$ cat config.mk
export PLATFORM = ihp-sg13g2
export DESIGN_NAME = ctrl_pipe
export DESIGN_NICKNAME = d
export VERILOG_FILES = /design/src/rtl/ctrl_pipe_pkg.sv /design/src/rtl/ctrl_pipe_stage.sv /design/src/rtl/ctrl_pipe.sv
export SDC_FILE = /design/constraint.sdc
export NUM_CORES = 1
export LEC_CHECK = 0
export BUFFER_PORTS_ARGS = -buffer_cell sg13g2_buf_4
export CAP_MARGIN = 10
export CORE_AREA = 18 18 81 84
export DETAILED_ROUTE_END_ITERATION = 8
export DIE_AREA = 0 0 99 102
export PLACE_DENSITY = 0.6
export SYNTH_ARGS = -nofsm -noshare
export SYNTH_HDL_FRONTEND = slang
export SYNTH_SLANG_ARGS = --single-unit
$ cat constraint.sdc
create_clock -name clk -period 0.8 [get_ports clk]
set_input_delay 0.12 -clock clk [delete_from_list [all_inputs] [get_ports clk]]
set_output_delay 0.12 -clock clk [all_outputs]
set_load 0.02 [all_outputs]
$ cat src/rtl/ctrl_pipe_pkg.sv
// ctrl_pipe_pkg: shared types and constants for the control pipeline.
//   ctrl_bundle_t : packed decode control bundle (5 bits)
//   CTRL_NOP      : all-zero bundle loaded on bubble/flush/reset
//   DEPTH_MAX     : largest supported pipeline depth
package ctrl_pipe_pkg;

  localparam int unsigned DEPTH_MAX = 8;

  typedef struct packed {
    logic       reg_wen;
    logic       mem_r;
    logic       mem_w;
    logic [1:0] wb_sel;
  } ctrl_bundle_t;

  localparam int unsigned CTRL_W = $bits(ctrl_bundle_t);

  localparam ctrl_bundle_t CTRL_NOP = '0;

endpackage

$ cat src/rtl/ctrl_pipe_stage.sv
// ctrl_pipe_stage: one register slice of the control pipeline.
//   clk, reset_n          : clock, async active-low reset
//   flush                 : clear this stage (wins over hold)
//   hold                  : retain current contents
//   bubble                : upstream is holding or being flushed, load empty
//   prev_valid, prev_ctrl : contents offered by the upstream stage / decode
//   valid, ctrl           : registered stage contents
module ctrl_pipe_stage
  import ctrl_pipe_pkg::*;
#(
  parameter int unsigned WIDTH = CTRL_W
) (
  input  logic             clk,
  input  logic             reset_n,
  input  logic             flush,
  input  logic             hold,
  input  logic             bubble,
  input  logic             prev_valid,
  input  logic [WIDTH-1:0] prev_ctrl,
  output logic             valid,
  output logic [WIDTH-1:0] ctrl
);

  localparam logic [WIDTH-1:0] NOP = WIDTH'(CTRL_NOP);

  logic             valid_d;
  logic [WIDTH-1:0] ctrl_d;
  logic             take;

  // Next-state mux: flush > hold > advance; an empty advance always loads NOP
  always_comb begin
    valid_d = valid;
    ctrl_d  = ctrl;
    take    = prev_valid & ~bubble;
    if (flush) begin
      valid_d = 1'b0;
      ctrl_d  = NOP;
    end else if (!hold) begin
      valid_d = take;
      ctrl_d  = take ? prev_ctrl : NOP;
    end
  end

  // Stage registers
  always_ff @(posedge clk or negedge reset_n) begin
    if (!reset_n) begin
      valid <= 1'b0;
      ctrl  <= NOP;
    end else begin
      valid <= valid_d;
      ctrl  <= ctrl_d;
    end
  end

endmodule

$ cat src/rtl/ctrl_pipe.sv
// ctrl_pipe: DEPTH-stage control-bundle pipeline with per-stage stall/flush.
//   clk, reset_n     : clock, async active-low reset
//   in_ctrl/in_valid : bundle from decode, captured into stage 0
//   stall, flush     : per-stage hold request / kill
//   stage_ctrl/valid : registered contents of every stage
//   stage_hold       : combinational per-stage hold (stall chained upstream)
//   in_ready         : stage 0 will accept this cycle
// Optional macro CTRL_PIPE_DBG_EN adds dbg_halt, dbg_step (inputs) and
// dbg_frozen, dbg_hold_cnt (registered outputs) for debug freeze/step.
module ctrl_pipe
  import ctrl_pipe_pkg::*;
#(
  parameter int unsigned WIDTH = CTRL_W,
  parameter int unsigned DEPTH = 2
) (
  input  logic                        clk,
  input  logic                        reset_n,
  input  logic [WIDTH-1:0]            in_ctrl,
  input  logic                        in_valid,
  input  logic [DEPTH-1:0]            stall,
  input  logic [DEPTH-1:0]            flush,
`ifdef CTRL_PIPE_DBG_EN
  input  logic                        dbg_halt,
  input  logic                        dbg_step,
  output logic                        dbg_frozen,
  output logic [15:0]                 dbg_hold_cnt,
`endif
  output logic [DEPTH-1:0][WIDTH-1:0] stage_ctrl,
  output logic [DEPTH-1:0]            stage_valid,
  output logic [DEPTH-1:0]            stage_hold,
  output logic                        in_ready
);

  if (DEPTH < 1 || DEPTH > DEPTH_MAX) begin : g_bad_depth
    $error("ctrl_pipe: DEPTH out of range");
  end

  logic [DEPTH-1:0] stall_eff;

`ifdef CTRL_PIPE_DBG_EN
  logic step_q;
  logic step_pulse;

  // A rising step edge while halted lets exactly one edge through
  assign step_pulse = dbg_halt & dbg_step & ~step_q;
  assign stall_eff  = stall | {DEPTH{dbg_halt & ~step_pulse}};

  // Debug status: step edge detector, frozen flag, saturating hold counter
  always_ff @(posedge clk or negedge reset_n) begin
    if (!reset_n) begin
      step_q       <= 1'b0;
      dbg_frozen   <= 1'b0;
      dbg_hold_cnt <= 16'h0000;
    end else begin
      step_q     <= dbg_step;
      dbg_frozen <= dbg_halt;
      if (stage_hold[0] && (dbg_hold_cnt != 16'hFFFF)) begin
        dbg_hold_cnt <= dbg_hold_cnt + 16'h0001;
      end
    end
  end
`else
  assign stall_eff = stall;
`endif

  // Stall propagates upstream within the cycle: hold[i] = OR of stall[i..DEPTH-1]
  always_comb begin
    logic hold_acc;
    hold_acc   = 1'b0;
    stage_hold = '0;
    for (int i = DEPTH - 1; i >= 0; i--) begin
      hold_acc      = hold_acc | stall_eff[i];
      stage_hold[i] = hold_acc;
    end
  end

  assign in_ready = ~stage_hold[0];

  for (genvar gi = 0; gi < DEPTH; gi++) begin : g_stage
    if (gi == 0) begin : g_head
      ctrl_pipe_stage #(.WIDTH(WIDTH)) u_stage (
        .clk        (clk),
        .reset_n    (reset_n),
        .flush      (flush[0]),
        .hold       (stage_hold[0]),
        .bubble     (1'b0),
        .prev_valid (in_valid),
        .prev_ctrl  (in_ctrl),
        .valid      (stage_valid[0]),
        .ctrl       (stage_ctrl[0])
      );
    end else begin : g_body
      // Upstream that holds or is flushed this edge hands down a bubble
      ctrl_pipe_stage #(.WIDTH(WIDTH)) u_stage (
        .clk        (clk),
        .reset_n    (reset_n),
        .flush      (flush[gi]),
        .hold       (stage_hold[gi]),
        .bubble     (stage_hold[gi-1] | flush[gi-1]),
        .prev_valid (stage_valid[gi-1]),
        .prev_ctrl  (stage_ctrl[gi-1]),
        .valid      (stage_valid[gi]),
        .ctrl       (stage_ctrl[gi])
      );
    end
  end

endmodule

Word-level counts from Yosys, hierarchy flattened
Cells that the tools add are included.
{"block": "word_totals", "register_bits": 12, "in_bits": 12, "output_inout_bits": 15}
{"block": "classes", "n_mux": 10, "n_bitwise": 5, "eq_ne": 2}
{"operator": "$mux 5", "count": 6}
{"operator": "$mux 1", "count": 4}
{"operator": "$ne 2x1->1 const B", "count": 1}
{"operator": "$ne 2x2->1 const B", "count": 1}
{"operator": "$not 1->1", "count": 2}
{"operator": "$or 1x1->1", "count": 2}
{"operator": "$and 1x1->1", "count": 1}

Depth between registers and ports, before layout
Gate-level depths: netlist of run 1.
{"block": "logic_depth", "depth_word": 7, "mapped_depth": 5, "mapped_depth_nobuf": 4}

Cells and area by module
A second synthesis of run 1 with hierarchy kept.
{"block": "unflattened", "cells_unflattened": 57, "area_unflattened_um2": 1032.0}
{"module": "ctrl_pipe_stage", "area_per_inst_um2": 493.3, "seq_area_each_um2": 293.9, "cells_each": 26, "instances": 2}
{"module": "ctrl_pipe", "area_per_inst_um2": 45.4, "seq_area_each_um2": 0.0, "cells_each": 5, "instances": 1}

Worst setup path after synthesis of run 1
OpenSTA, ideal clock, no wires.
{"block": "synth_timing", "path_type": "input -> register", "startpoint": "input stall[1]", "endpoint": "register g_stage[1].g_body.u_stage.ctrl[0]", "slack_ns": 0.023, "t_required_ns": 0.669, "arrival_time_ns": 0.645, "cell_stages": 5, "setup_ns": 0.131, "path_buffers": 1, "cell_sequence": "or2_1 buf_8 inv_8 nand3b_1 o21ai_1"}
{"block": "synth_via", "elab_chain_len": 7, "elab_cells_between_ends": 8, "cone_classes": "eq/ne (1); mux (3); bitwise (4)"}
{"item": "from (decl)", "line": "ctrl_pipe.sv:20", "text": "input logic [DEPTH-1:0] stall,"}
{"item": "$or 1x1->1", "line": "ctrl_pipe.sv:72", "text": "hold_acc = hold_acc | stall_eff[i];"}
{"item": "via g_stage[0].g_head.u_stage.hold", "line": "ctrl_pipe_stage.sv:16", "text": "input logic hold,"}
{"item": "$or 1x1->1", "line": "ctrl_pipe.sv:99", "text": ".bubble (stage_hold[gi-1] | flush[gi-1]),"}
{"item": "$not 1->1", "line": "ctrl_pipe_stage.sv:34", "text": "take = prev_valid & ~bubble;"}
{"item": "$and 1x1->1", "line": "ctrl_pipe_stage.sv:34"}
{"item": "$mux 5", "line": "ctrl_pipe_stage.sv:40", "text": "ctrl_d = take ? prev_ctrl : NOP;"}
{"item": "$mux 5", "line": "ctrl_pipe_stage.sv:38", "text": "end else if (!hold) begin"}
{"item": "$mux 5", "line": "ctrl_pipe_stage.sv:35", "text": "if (flush) begin"}
{"item": "to (signal assigned)", "line": "ctrl_pipe_stage.sv:51", "text": "ctrl <= ctrl_d;"}
{"item": "to (decl)", "line": "ctrl_pipe_stage.sv:21", "text": "output logic [WIDTH-1:0] ctrl"}
The timed path passes the listed nets, and every way through them passes these cells. The select of a mux whose other input is x is not followed.
A chain may end at the register's enable or synchronous reset.

Worst setup path in the final report of run 1
{"block": "layout_timing", "startpoint": "input stall[1]", "endpoint": "register g_stage[1].g_body.u_stage.ctrl[0]"}
{"block": "layout_via", "elab_chain_len": 7, "elab_cells_between_ends": 8, "cone_classes": "eq/ne (1); mux (3); bitwise (4)"}
{"item": "$or 1x1->1", "line": "ctrl_pipe.sv:72"}
{"item": "$or 1x1->1", "line": "ctrl_pipe.sv:99"}
{"item": "$not 1->1", "line": "ctrl_pipe_stage.sv:34"}
{"item": "$and 1x1->1", "line": "ctrl_pipe_stage.sv:34"}
{"item": "$mux 5", "line": "ctrl_pipe_stage.sv:40"}
{"item": "$mux 5", "line": "ctrl_pipe_stage.sv:38"}
{"item": "$mux 5", "line": "ctrl_pipe_stage.sv:35"}
Parallel ways exist; a longest one is shown, timed or not. The select of a mux whose other input is x is not followed.

==> results of run 1 <==
## metrics by stage
stage	std cells	TNS, ps
after floorplan	56	0
after global placement	81	0
after detailed placement	81	-6.25
after CTS	84	0
after global routing	83	0
final	83	0
## layer usage
| layer | vias to the layer above | GRT usage (%) | share of wire (%) | routed length [um] |
|---|---|---|---|---|
| Metal1 | 248 | - | - | - |
| Metal4 | 0 | 0 | 0.30 | 6 |
| Metal3 | 2 | 5.24 | 50 | 1020 |
| Metal5 | - | 0 | 0 | 0 |
| Metal2 | 200 | 7.48 | 49 | 996 |
## worst paths after layout
check | cells past startpoint | from | slack [ps] | endpoint
max in group asynchronous | 2 | reset_n | 410 | g_stage[0].g_head.u_stage.ctrl[1]
hold / removal | 2 | flush[1] | 90 | g_stage[1].g_body.u_stage.valid
hold reg to reg | 2 | g_stage[1].g_body.u_stage.ctrl[1] | 290 | g_stage[1].g_body.u_stage.ctrl[1]
setup reg to reg | 3 | g_stage[0].g_head.u_stage.valid | 180 | g_stage[1].g_body.u_stage.ctrl[0]
setup / recovery | 6 | stall[1] | 100 | g_stage[1].g_body.u_stage.ctrl[0]
min in group asynchronous | 1 | reset_n | 160 | g_stage[0].g_head.u_stage.ctrl[4]
## synthesized netlist by cell type
library cell	count	share of area [%]
nand3b_1	1	1.3
inv_8	1	1.8
buf_8	1	2.4
nand2b_1	5	4.6
nand3_1	5	4.6
dfrbpq_1	12	60
buf_1	4	3.0
o21ai_1	5	4.6
or2_1	1	0.92
nor2b_1	1	0.92
nand2_1	13	9.6
a21oi_1	7	6.5
## kinds of logic after synthesis
family          Yosys count  synth area share [%]
compound gates           12                  11.1
buf+inv                   6                  7.20
flops                    12                  59.8
simple gates             26                  22.0
## registers in the layout, indices dropped and copies added, names as in the netlist
signal                        count
g_stage.g_head.u_stage.ctrl       5
g_stage.g_body.u_stage.ctrl       5
g_stage.g_head.u_stage.valid      1
g_stage.g_body.u_stage.valid      1
## worst max-delay path, delay by kind of cell
family / cells / cell delay [ps]
buffers and inverters: 3 / 220
AOI/OAI and AO/OA: 1 / 80
and+or+nand+nor: 2 / 320
## area by class of cell
| type | instances | area, um^2 | share of cell area (%) |
|---|---|---|---|
| clock buffers | 3 | 27.2 | 1.99 |
| repair buffers | 29 | 406 | 29.8 |
| flip-flops and latches | 12 | 588 | 43.1 |
| multi-input cells | 38 | 325 | 23.8 |
| inverters | 1 | 18.1 | 1.33 |
## power by group through the flow
stage	Sequential, mW	Clock (mW)	Combinational, mW
6_report	0.821	0.188	0.102
5_1_grt	0.818	0.220	0.112
4_1_cts	0.820	0.196	0.104
3_5_place_dp	0.836	0	0.104
3_3_place_gp	0.836	0	0.104
2_1_floorplan	0.839	0	0.0377
==> impl_metrics.toml, run 1 <==
[run]
maxCapViolCount = 0

[detailed_routing]
routedWlPerCell_um = 24.4
drc = 0
ant_nets = 0
drtIter0Drc = 12
first_pass_iters = 4
drt-total-wl_um = 2020
via_count = 450
vias_per_cell = 5.42

[synthesis]
yosys_warnings = 1
synth_area_um2 = 983
synth_cells = 56
synth_cell_types = 12
yosysSeqAreaShare_pct = 59.8
synth_nets = 68
synth_seq_cells = 12
avgSynthCellArea_um2 = 17.6

[floorplanning]
rows = 17
nWellTaps = 0
die_x_um = 99
top_level_ports = 27
die_y_um = 102
die_area_um2 = 10100
coreArea_um2 = 4010
start_util_pct = 24.5

[timing]
worst_pin_slew_ps = 231
hold_violations = 0
drv_slew = 0
rsz0062_at_grt = "false"
setup_slack_ps = 99.6
drv_fanout = 0
finalCriticalPeriod_ps = 700
fin_hold_ws_ps = 94.6
clock.fmax_mhz = 1430
finalSetupViolCount = 0
min_period_over_period_pct = 87.6
relSlewSlack_pct = 90.8
fin_skew_ps = 0.0994

[pwr]
p_int_uw = 946
p_seq_share_pct = 73.9
p_leak_nw = 173
p_sw_uw = 164
clockPowerShare_pct = 16.9
combinationalPowerShare_pct = 9.2
power_switching_share_pct = 14.8
pwr_density_cell_nw_per_um2 = 814
peakVddDrop_uv = 3110
power.total_mw = 1.11

[place]
hpwl_um = 1730
placedInstanceArea_um2 = 1340
dp_slack_ps = -4.18
portBuffers = 26
gp_congestion = 0.532

[global_routing]
antenna_found_initial = 0
grt_pass1_wl_um = 3340
track_usage_pct = 3.13
grt_overflow = 0
grt_pass1_vias = 506
grt_max_degree = 9

[clock_tree]
postCtsSetupRepairBufs = 0
cts_htree_levels = 1
path_clk_slew_ps = 60
cts_inserted_buffers = 3
clk_latency_ps = 160
cts_root_buf = "buf_2"
cts_buffer_depth = 2
cts_resized = 0
cts.sinks = 12
tritoncts = "done"
hold_buffers = 0

[layout]
final_core_util_pct = 34.0
nets = 97
final_common_cell = "buf_4"
syn_to_final_growth_pct = 38.7
num_antenna_cells = 0
drive_above_1_share_pct = 37.3
fillers = 266
fin_area_um2 = 1360
final_cell_mix = "buf_4 (27), nand2_1 (13), dfrbpq_1 (12)"

[setup_path]
startpoint_type = "primary input"
arrival_ps = 740
crit_path_end_kind = "flip-flop"
cp_slowest_cell = "or2_1"
required_ps = 840
path_cells = "buf_4, or2_1, inv_8, nand3b_1, buf_4, o21ai_1"
slowest_delay_ps = 230
cp_max_fo = 8
cp_common_cell = "buf_4"
critPathKind = "in2reg"

[run_status]
outcome = "complete, no violations"

[worst_hold_path]
hold_path.class = "in2reg"
Power figures use the tool's default switching activity.
==> run 2: changes to the inputs <==
--- a/config.mk
+++ b/config.mk
@@ -7,10 +7,12 @@
 export LEC_CHECK = 0
 export BUFFER_PORTS_ARGS = -buffer_cell sg13g2_buf_4
 export CAP_MARGIN = 10
+export CELL_PAD_IN_SITES_DETAIL_PLACEMENT = 1
+export CELL_PAD_IN_SITES_GLOBAL_PLACEMENT = 2
 export CORE_AREA = 18 18 81 84
 export DETAILED_ROUTE_END_ITERATION = 8
 export DIE_AREA = 0 0 99 102
-export PLACE_DENSITY = 0.6
+export PLACE_DENSITY = 0.81
 export SYNTH_ARGS = -nofsm -noshare
 export SYNTH_HDL_FRONTEND = slang
 export SYNTH_SLANG_ARGS = --single-unit
==> constraint.sdc (replaced) <==
create_clock -name clk -period 0.81 [get_ports clk]
set_input_delay 0.1215 -clock clk [delete_from_list [all_inputs] [get_ports clk]]
set_output_delay 0.1215 -clock clk [all_outputs]
set_load 0.02 [all_outputs]
==> impl_metrics.toml, run 2 (synthesis results as in run 1) <==
[run_status]
outcome = "complete, no violations"

[place]
gp_congestion = 0.527
placedInstanceArea_um2 = 1340
hpwl_um = 1860
portBuffers = 26

[timing]
min_period_over_period_pct = 95.7
tns_ps = 0
drv_fanout = 0
finalCriticalPeriod_ps = 776
relSlewSlack_pct = 91.9
drv_slew = 0
rsz0062_at_grt = "false"
finalSetupViolCount = 0
fin_skew_ps = 2.46
clock.fmax_mhz = 1290
worst_pin_slew_ps = 203
hold_violations = 0

[detailed_routing]
metal2Wirelength_um = 1160
vias_per_cell = 5.48
routedWlPerCell_um = 26.2
wl_metal4_um = 38
via_count = 460
drtIter0Drc = 27
routed-wl-metal3_um = 1000
ant_nets = 0
first_pass_iters = 2
drt-total-wl_um = 2200
drc = 0

[floorplanning]
rows = 17
start_util_pct = 24.5
top_level_ports = 27
coreArea_um2 = 4010
die_area_um2 = 10100
nWellTaps = 0
die_y_um = 102
die_x_um = 99

[layout]
fin_area_um2 = 1370
final_cell_mix = "buf_4 (27), nand2_1 (13), dfrbpq_1 (12)"
reg_top3 = "g_stage.g_head.u_stage.ctrl: 5 flops, g_stage.g_body.u_stage.ctrl: 5 flops"
fillers = 283
drive_above_1_share_pct = 36.9
nets = 98
syn_to_final_growth_pct = 39.5
multi_input_area_um2 = 325
final_common_cell = "buf_4"
regArea_um2 = 588
num_antenna_cells = 0

[global_routing]
track_usage_pct = 3.40
grt_pass1_vias = 535
grt_max_degree = 9
grt_overflow = 0
grt_pass1_wl_um = 3580
antenna_found_initial = 0

[pwr]
p_leak_nw = 169
pwr_density_cell_nw_per_um2 = 802
peakVddDrop_uv = 3140

[run]
maxCapViolCount = 0

[setup_path]
cp_slowest_cell = "buf_1"
arrival_ps = 650
r2r_start = "g_stage[0].g_head.u_stage.valid"
startpoint_type = "primary input"
required_ps = 690
cp_max_fo = 7
slowest_delay_ps = 180
ff2ff_path_depth = 3
crit_path_end_kind = "output port"
critPathCapture = "stage_hold[0]"
reg2reg_slack_ps = 180
cp_common_cell = "buf_4"
path_cells = "buf_4, or2_1, buf_1, buf_4"
rr_endpoint = "g_stage[1].g_body.u_stage.ctrl[2]"
critPathKind = "in2out"
cp-startpoint = "stall[1]"

[clock_tree]
cts_htree_levels = 1
path_clk_slew_ps = 60
tritoncts = "done"
cts_root_buf = "buf_2"
cts_resized = 0
cts_buffer_depth = 2
cts_inserted_buffers = 3
clk_latency_ps = 160
hold_buffers = 0
postCtsSetupRepairBufs = 0
cts.sinks = 12

[worst_hold_path]
hold_path.class = "in2reg"
-- run 2: cell types whose count changed in the layout (fill, tap and decap cells not counted), sizes merged --
cell	change
buf	+1
-- run 2: per-stage QoR --
| step | hold WS (ps) | power (mW) | utilization [%] | instances | setup slack [ps] |
|---|---|---|---|---|---|
| global route | 86.7 | 1.14 | 34.2 | 84 | 3.63 |
| finish | 95.3 | 1.10 | 34.2 | 84 | 34.5 |
| floorplan | 174 | 0.866 | - | 56 | 31.6 |
| global placement | 275 | 0.930 | 33.5 | 81 | 25.2 |
| CTS | 89.5 | 1.11 | 34.2 | 84 | 29.9 |
| detailed placement | 276 | 0.931 | 33.5 | 81 | 8.83 |
-- run 2: report_power, final --
group	total (mW)	internal (mW)	switching (mW)
registers	0.811	0.806	0.00475
clock network	0.186	0.0741	0.112
logic	0.104	0.0550	0.0485
-- run 2: critical path: cells and delay by family --
| family | cells | cell delay, ps |
|---|---|---|
| buffers and inverters | 3 | 400 |
| and+or+nand+nor | 1 | 130 |
-- run 2: cell type report --
cell class,count,share of cell area [%]
Sequential cell,12,42.9
Timing Repair Buffer,30,30.2
Multi-Input combinational cell,38,23.7
Clock buffer,3,1.98
Inverter,1,1.32
-- run 2: layer usage --
| layer | share of wire, % | track usage [%] | up-vias |
|---|---|---|---|
| Metal5 | 0 | 0 | - |
| Metal4 | 1.7 | 0 | 0 |
| Metal3 | 46 | 5.35 | 8 |
| Metal2 | 53 | 8.56 | 201 |
| Metal1 | - | - | 251 |
-- run 2: worst min-delay path by stage --
| stage | startpoint | to | slack (ps) | cells past startpoint |
|---|---|---|---|---|
| floorplan | flush[0] | g_stage[0].g_head.u_stage.ctrl[0] | 170 | 1 |
| global placement | flush[1] | g_stage[1].g_body.u_stage.valid | 270 | 2 |
| detailed placement | flush[1] | g_stage[1].g_body.u_stage.valid | 280 | 2 |
| CTS | flush[1] | g_stage[1].g_body.u_stage.valid | 90 | 2 |
| global route | flush[1] | g_stage[1].g_body.u_stage.valid | 90 | 2 |
| finish | flush[1] | g_stage[1].g_body.u_stage.valid | 100 | 2 |
==> run 3: changes to the inputs <==
--- a/config.mk
+++ b/config.mk
@@ -7,12 +7,10 @@
 export LEC_CHECK = 0
 export BUFFER_PORTS_ARGS = -buffer_cell sg13g2_buf_4
 export CAP_MARGIN = 10
-export CELL_PAD_IN_SITES_DETAIL_PLACEMENT = 1
-export CELL_PAD_IN_SITES_GLOBAL_PLACEMENT = 2
 export CORE_AREA = 18 18 81 84
 export DETAILED_ROUTE_END_ITERATION = 8
 export DIE_AREA = 0 0 99 102
-export PLACE_DENSITY = 0.81
+export PLACE_DENSITY = 0.58
 export SYNTH_ARGS = -nofsm -noshare
 export SYNTH_HDL_FRONTEND = slang
 export SYNTH_SLANG_ARGS = --single-unit
==> constraint.sdc (replaced) <==
create_clock -name clk -period 0.9 [get_ports clk]
set_input_delay 0.135 -clock clk [delete_from_list [all_inputs] [get_ports clk]]
set_output_delay 0.135 -clock clk [all_outputs]
set_load 0.02 [all_outputs]
==> impl_metrics.toml, run 3 (synthesis results as in run 1) <==
[detailed_routing]
via_count = 439
routedWlPerCell_um = 24.6
drtIter0Drc = 24
drc = 0
vias_per_cell = 5.29
drt-total-wl_um = 2050
first_pass_iters = 3
ant_nets = 0

[clock_tree]
cts.sinks = 12
clk_latency_ps = 170
postCtsSetupRepairBufs = 0
path_clk_slew_ps = 70
cts_resized = 0
cts_root_buf = "buf_2"
tritoncts = "done"
cts_inserted_buffers = 3
cts_htree_levels = 1
cts_buffer_depth = 2
hold_buffers = 0

[timing]
drv_slew = 0
finalCriticalPeriod_ps = 819
hold_violations = 0
relSlewSlack_pct = 92.6
clock.fmax_mhz = 1220
fin_skew_ps = 2.82
min_period_over_period_pct = 91.0
finalSetupViolCount = 0
fin_hold_ws_ps = 113
worst_pin_slew_ps = 185
rsz0062_at_grt = "false"
setup_slack_ps = 81.1
drv_fanout = 0
tns_ps = 0

[setup_path]
startpoint_type = "primary input"
critPathKind = "in2out"
reg2reg_slack_ps = 230
r2r_start = "g_stage[0].g_head.u_stage.valid"
required_ps = 760
crit_path_end_kind = "output port"
cp-startpoint = "stall[1]"
rr_endpoint = "g_stage[1].g_body.u_stage.ctrl[1]"
ff2ff_path_depth = 3
cp_max_fo = 7
arrival_ps = 680

[place]
gp_congestion = 0.518
hpwl_um = 1690
dp_slack_ps = 38.7
placedInstanceArea_um2 = 1330
portBuffers = 26
placed_cells = 80

[layout]
reg_top3 = "g_stage.g_head.u_stage.ctrl: 5 flops, g_stage.g_body.u_stage.ctrl: 5 flops"
drive_above_1_share_pct = 36.1
final_cell_mix = "buf_4 (26), nand2_1 (13), dfrbpq_1 (12)"
final_common_cell = "buf_4"
fin_area_um2 = 1360
nets = 97
regArea_um2 = 588
num_antenna_cells = 0
multi_input_area_um2 = 325
syn_to_final_growth_pct = 38.0
fin_cells = 83
fillers = 264

[global_routing]
grt_overflow = 0
grt_pass1_wl_um = 3300
grt_max_degree = 9
antenna_found_initial = 0
track_usage_pct = 3.18
grt_pass1_vias = 483

[pwr]
pwr_density_cell_nw_per_um2 = 730
power_switching_share_pct = 15.1
combinationalPowerShare_pct = 9.2
p_leak_nw = 175
clockPowerShare_pct = 17.1
p_int_uw = 840
p_sw_uw = 150
peakVddDrop_uv = 7480
p_seq_share_pct = 73.7

[floorplanning]
coreArea_um2 = 4010
top_level_ports = 27
die_area_um2 = 10100
rows = 17
nWellTaps = 0
die_x_um = 99
die_y_um = 102
start_util_pct = 24.5

[run]
maxCapViolCount = 0

[run_status]
outcome = "complete, no violations"

[worst_hold_path]
min_from = "flush[0]"
hold_path.class = "in2reg"
holdPathStages = 2
min_to = "g_stage[0].g_head.u_stage.ctrl[3]"
run 3: cell count changes in the layout (fill, tap and decap cells not counted):
cell / before / now
buf_4: 27 / 26
run 3: worst max path at each step:
stage / to / slack, ps / depth (start not counted)
floorplan: g_stage[1].g_body.u_stage.ctrl[0] / 110 / 5
global placement: g_stage[1].g_body.u_stage.ctrl[0] / 60 / 6
detailed placement: g_stage[1].g_body.u_stage.ctrl[1] / 40 / 6
CTS: stage_hold[0] / 80 / 4
global route: stage_hold[0] / 60 / 4
finish: stage_hold[0] / 80 / 4
run 3: worst max-delay path: stages:
cell and delay, ps:
buf_4 70, or2_1 140, buf_1 190, buf_4 150
run 3: final cells by class:
cell class	count	share of cell area (%)
timing repair buffer	29	29.4
clock buffer	3	2.01
multi-input combinational	38	23.9
sequential	12	43.3
inverter	1	1.34
run 3: layer usage:
layer	vias to the layer above	wire length (um)	GRT usage, %
Metal5	-	0	0
Metal1	248	-	-
Metal4	0	0	0
Metal2	191	975	7.19
Metal3	0	1070	5.65
run 3: power groups by stage:
| stage | logic (mW) | clock network [mW] | registers (mW) |
|---|---|---|---|
| 2_1_floorplan | 0.0335 | 0 | 0.746 |
| 3_3_place_gp | 0.0915 | 0 | 0.743 |
| 3_5_place_dp | 0.0913 | 0 | 0.744 |
| 4_1_cts | 0.0917 | 0.176 | 0.729 |
| 5_1_grt | 0.0987 | 0.192 | 0.728 |
| 6_report | 0.0909 | 0.170 | 0.730 |
run 3: metrics by stage:
stage,power [mW],utilization [%]
after floorplan,0.779,-
after global placement,0.835,33.2
after detailed placement,0.835,33.2
after CTS,0.997,33.8
after global routing,1.02,33.8
final,0.990,33.8
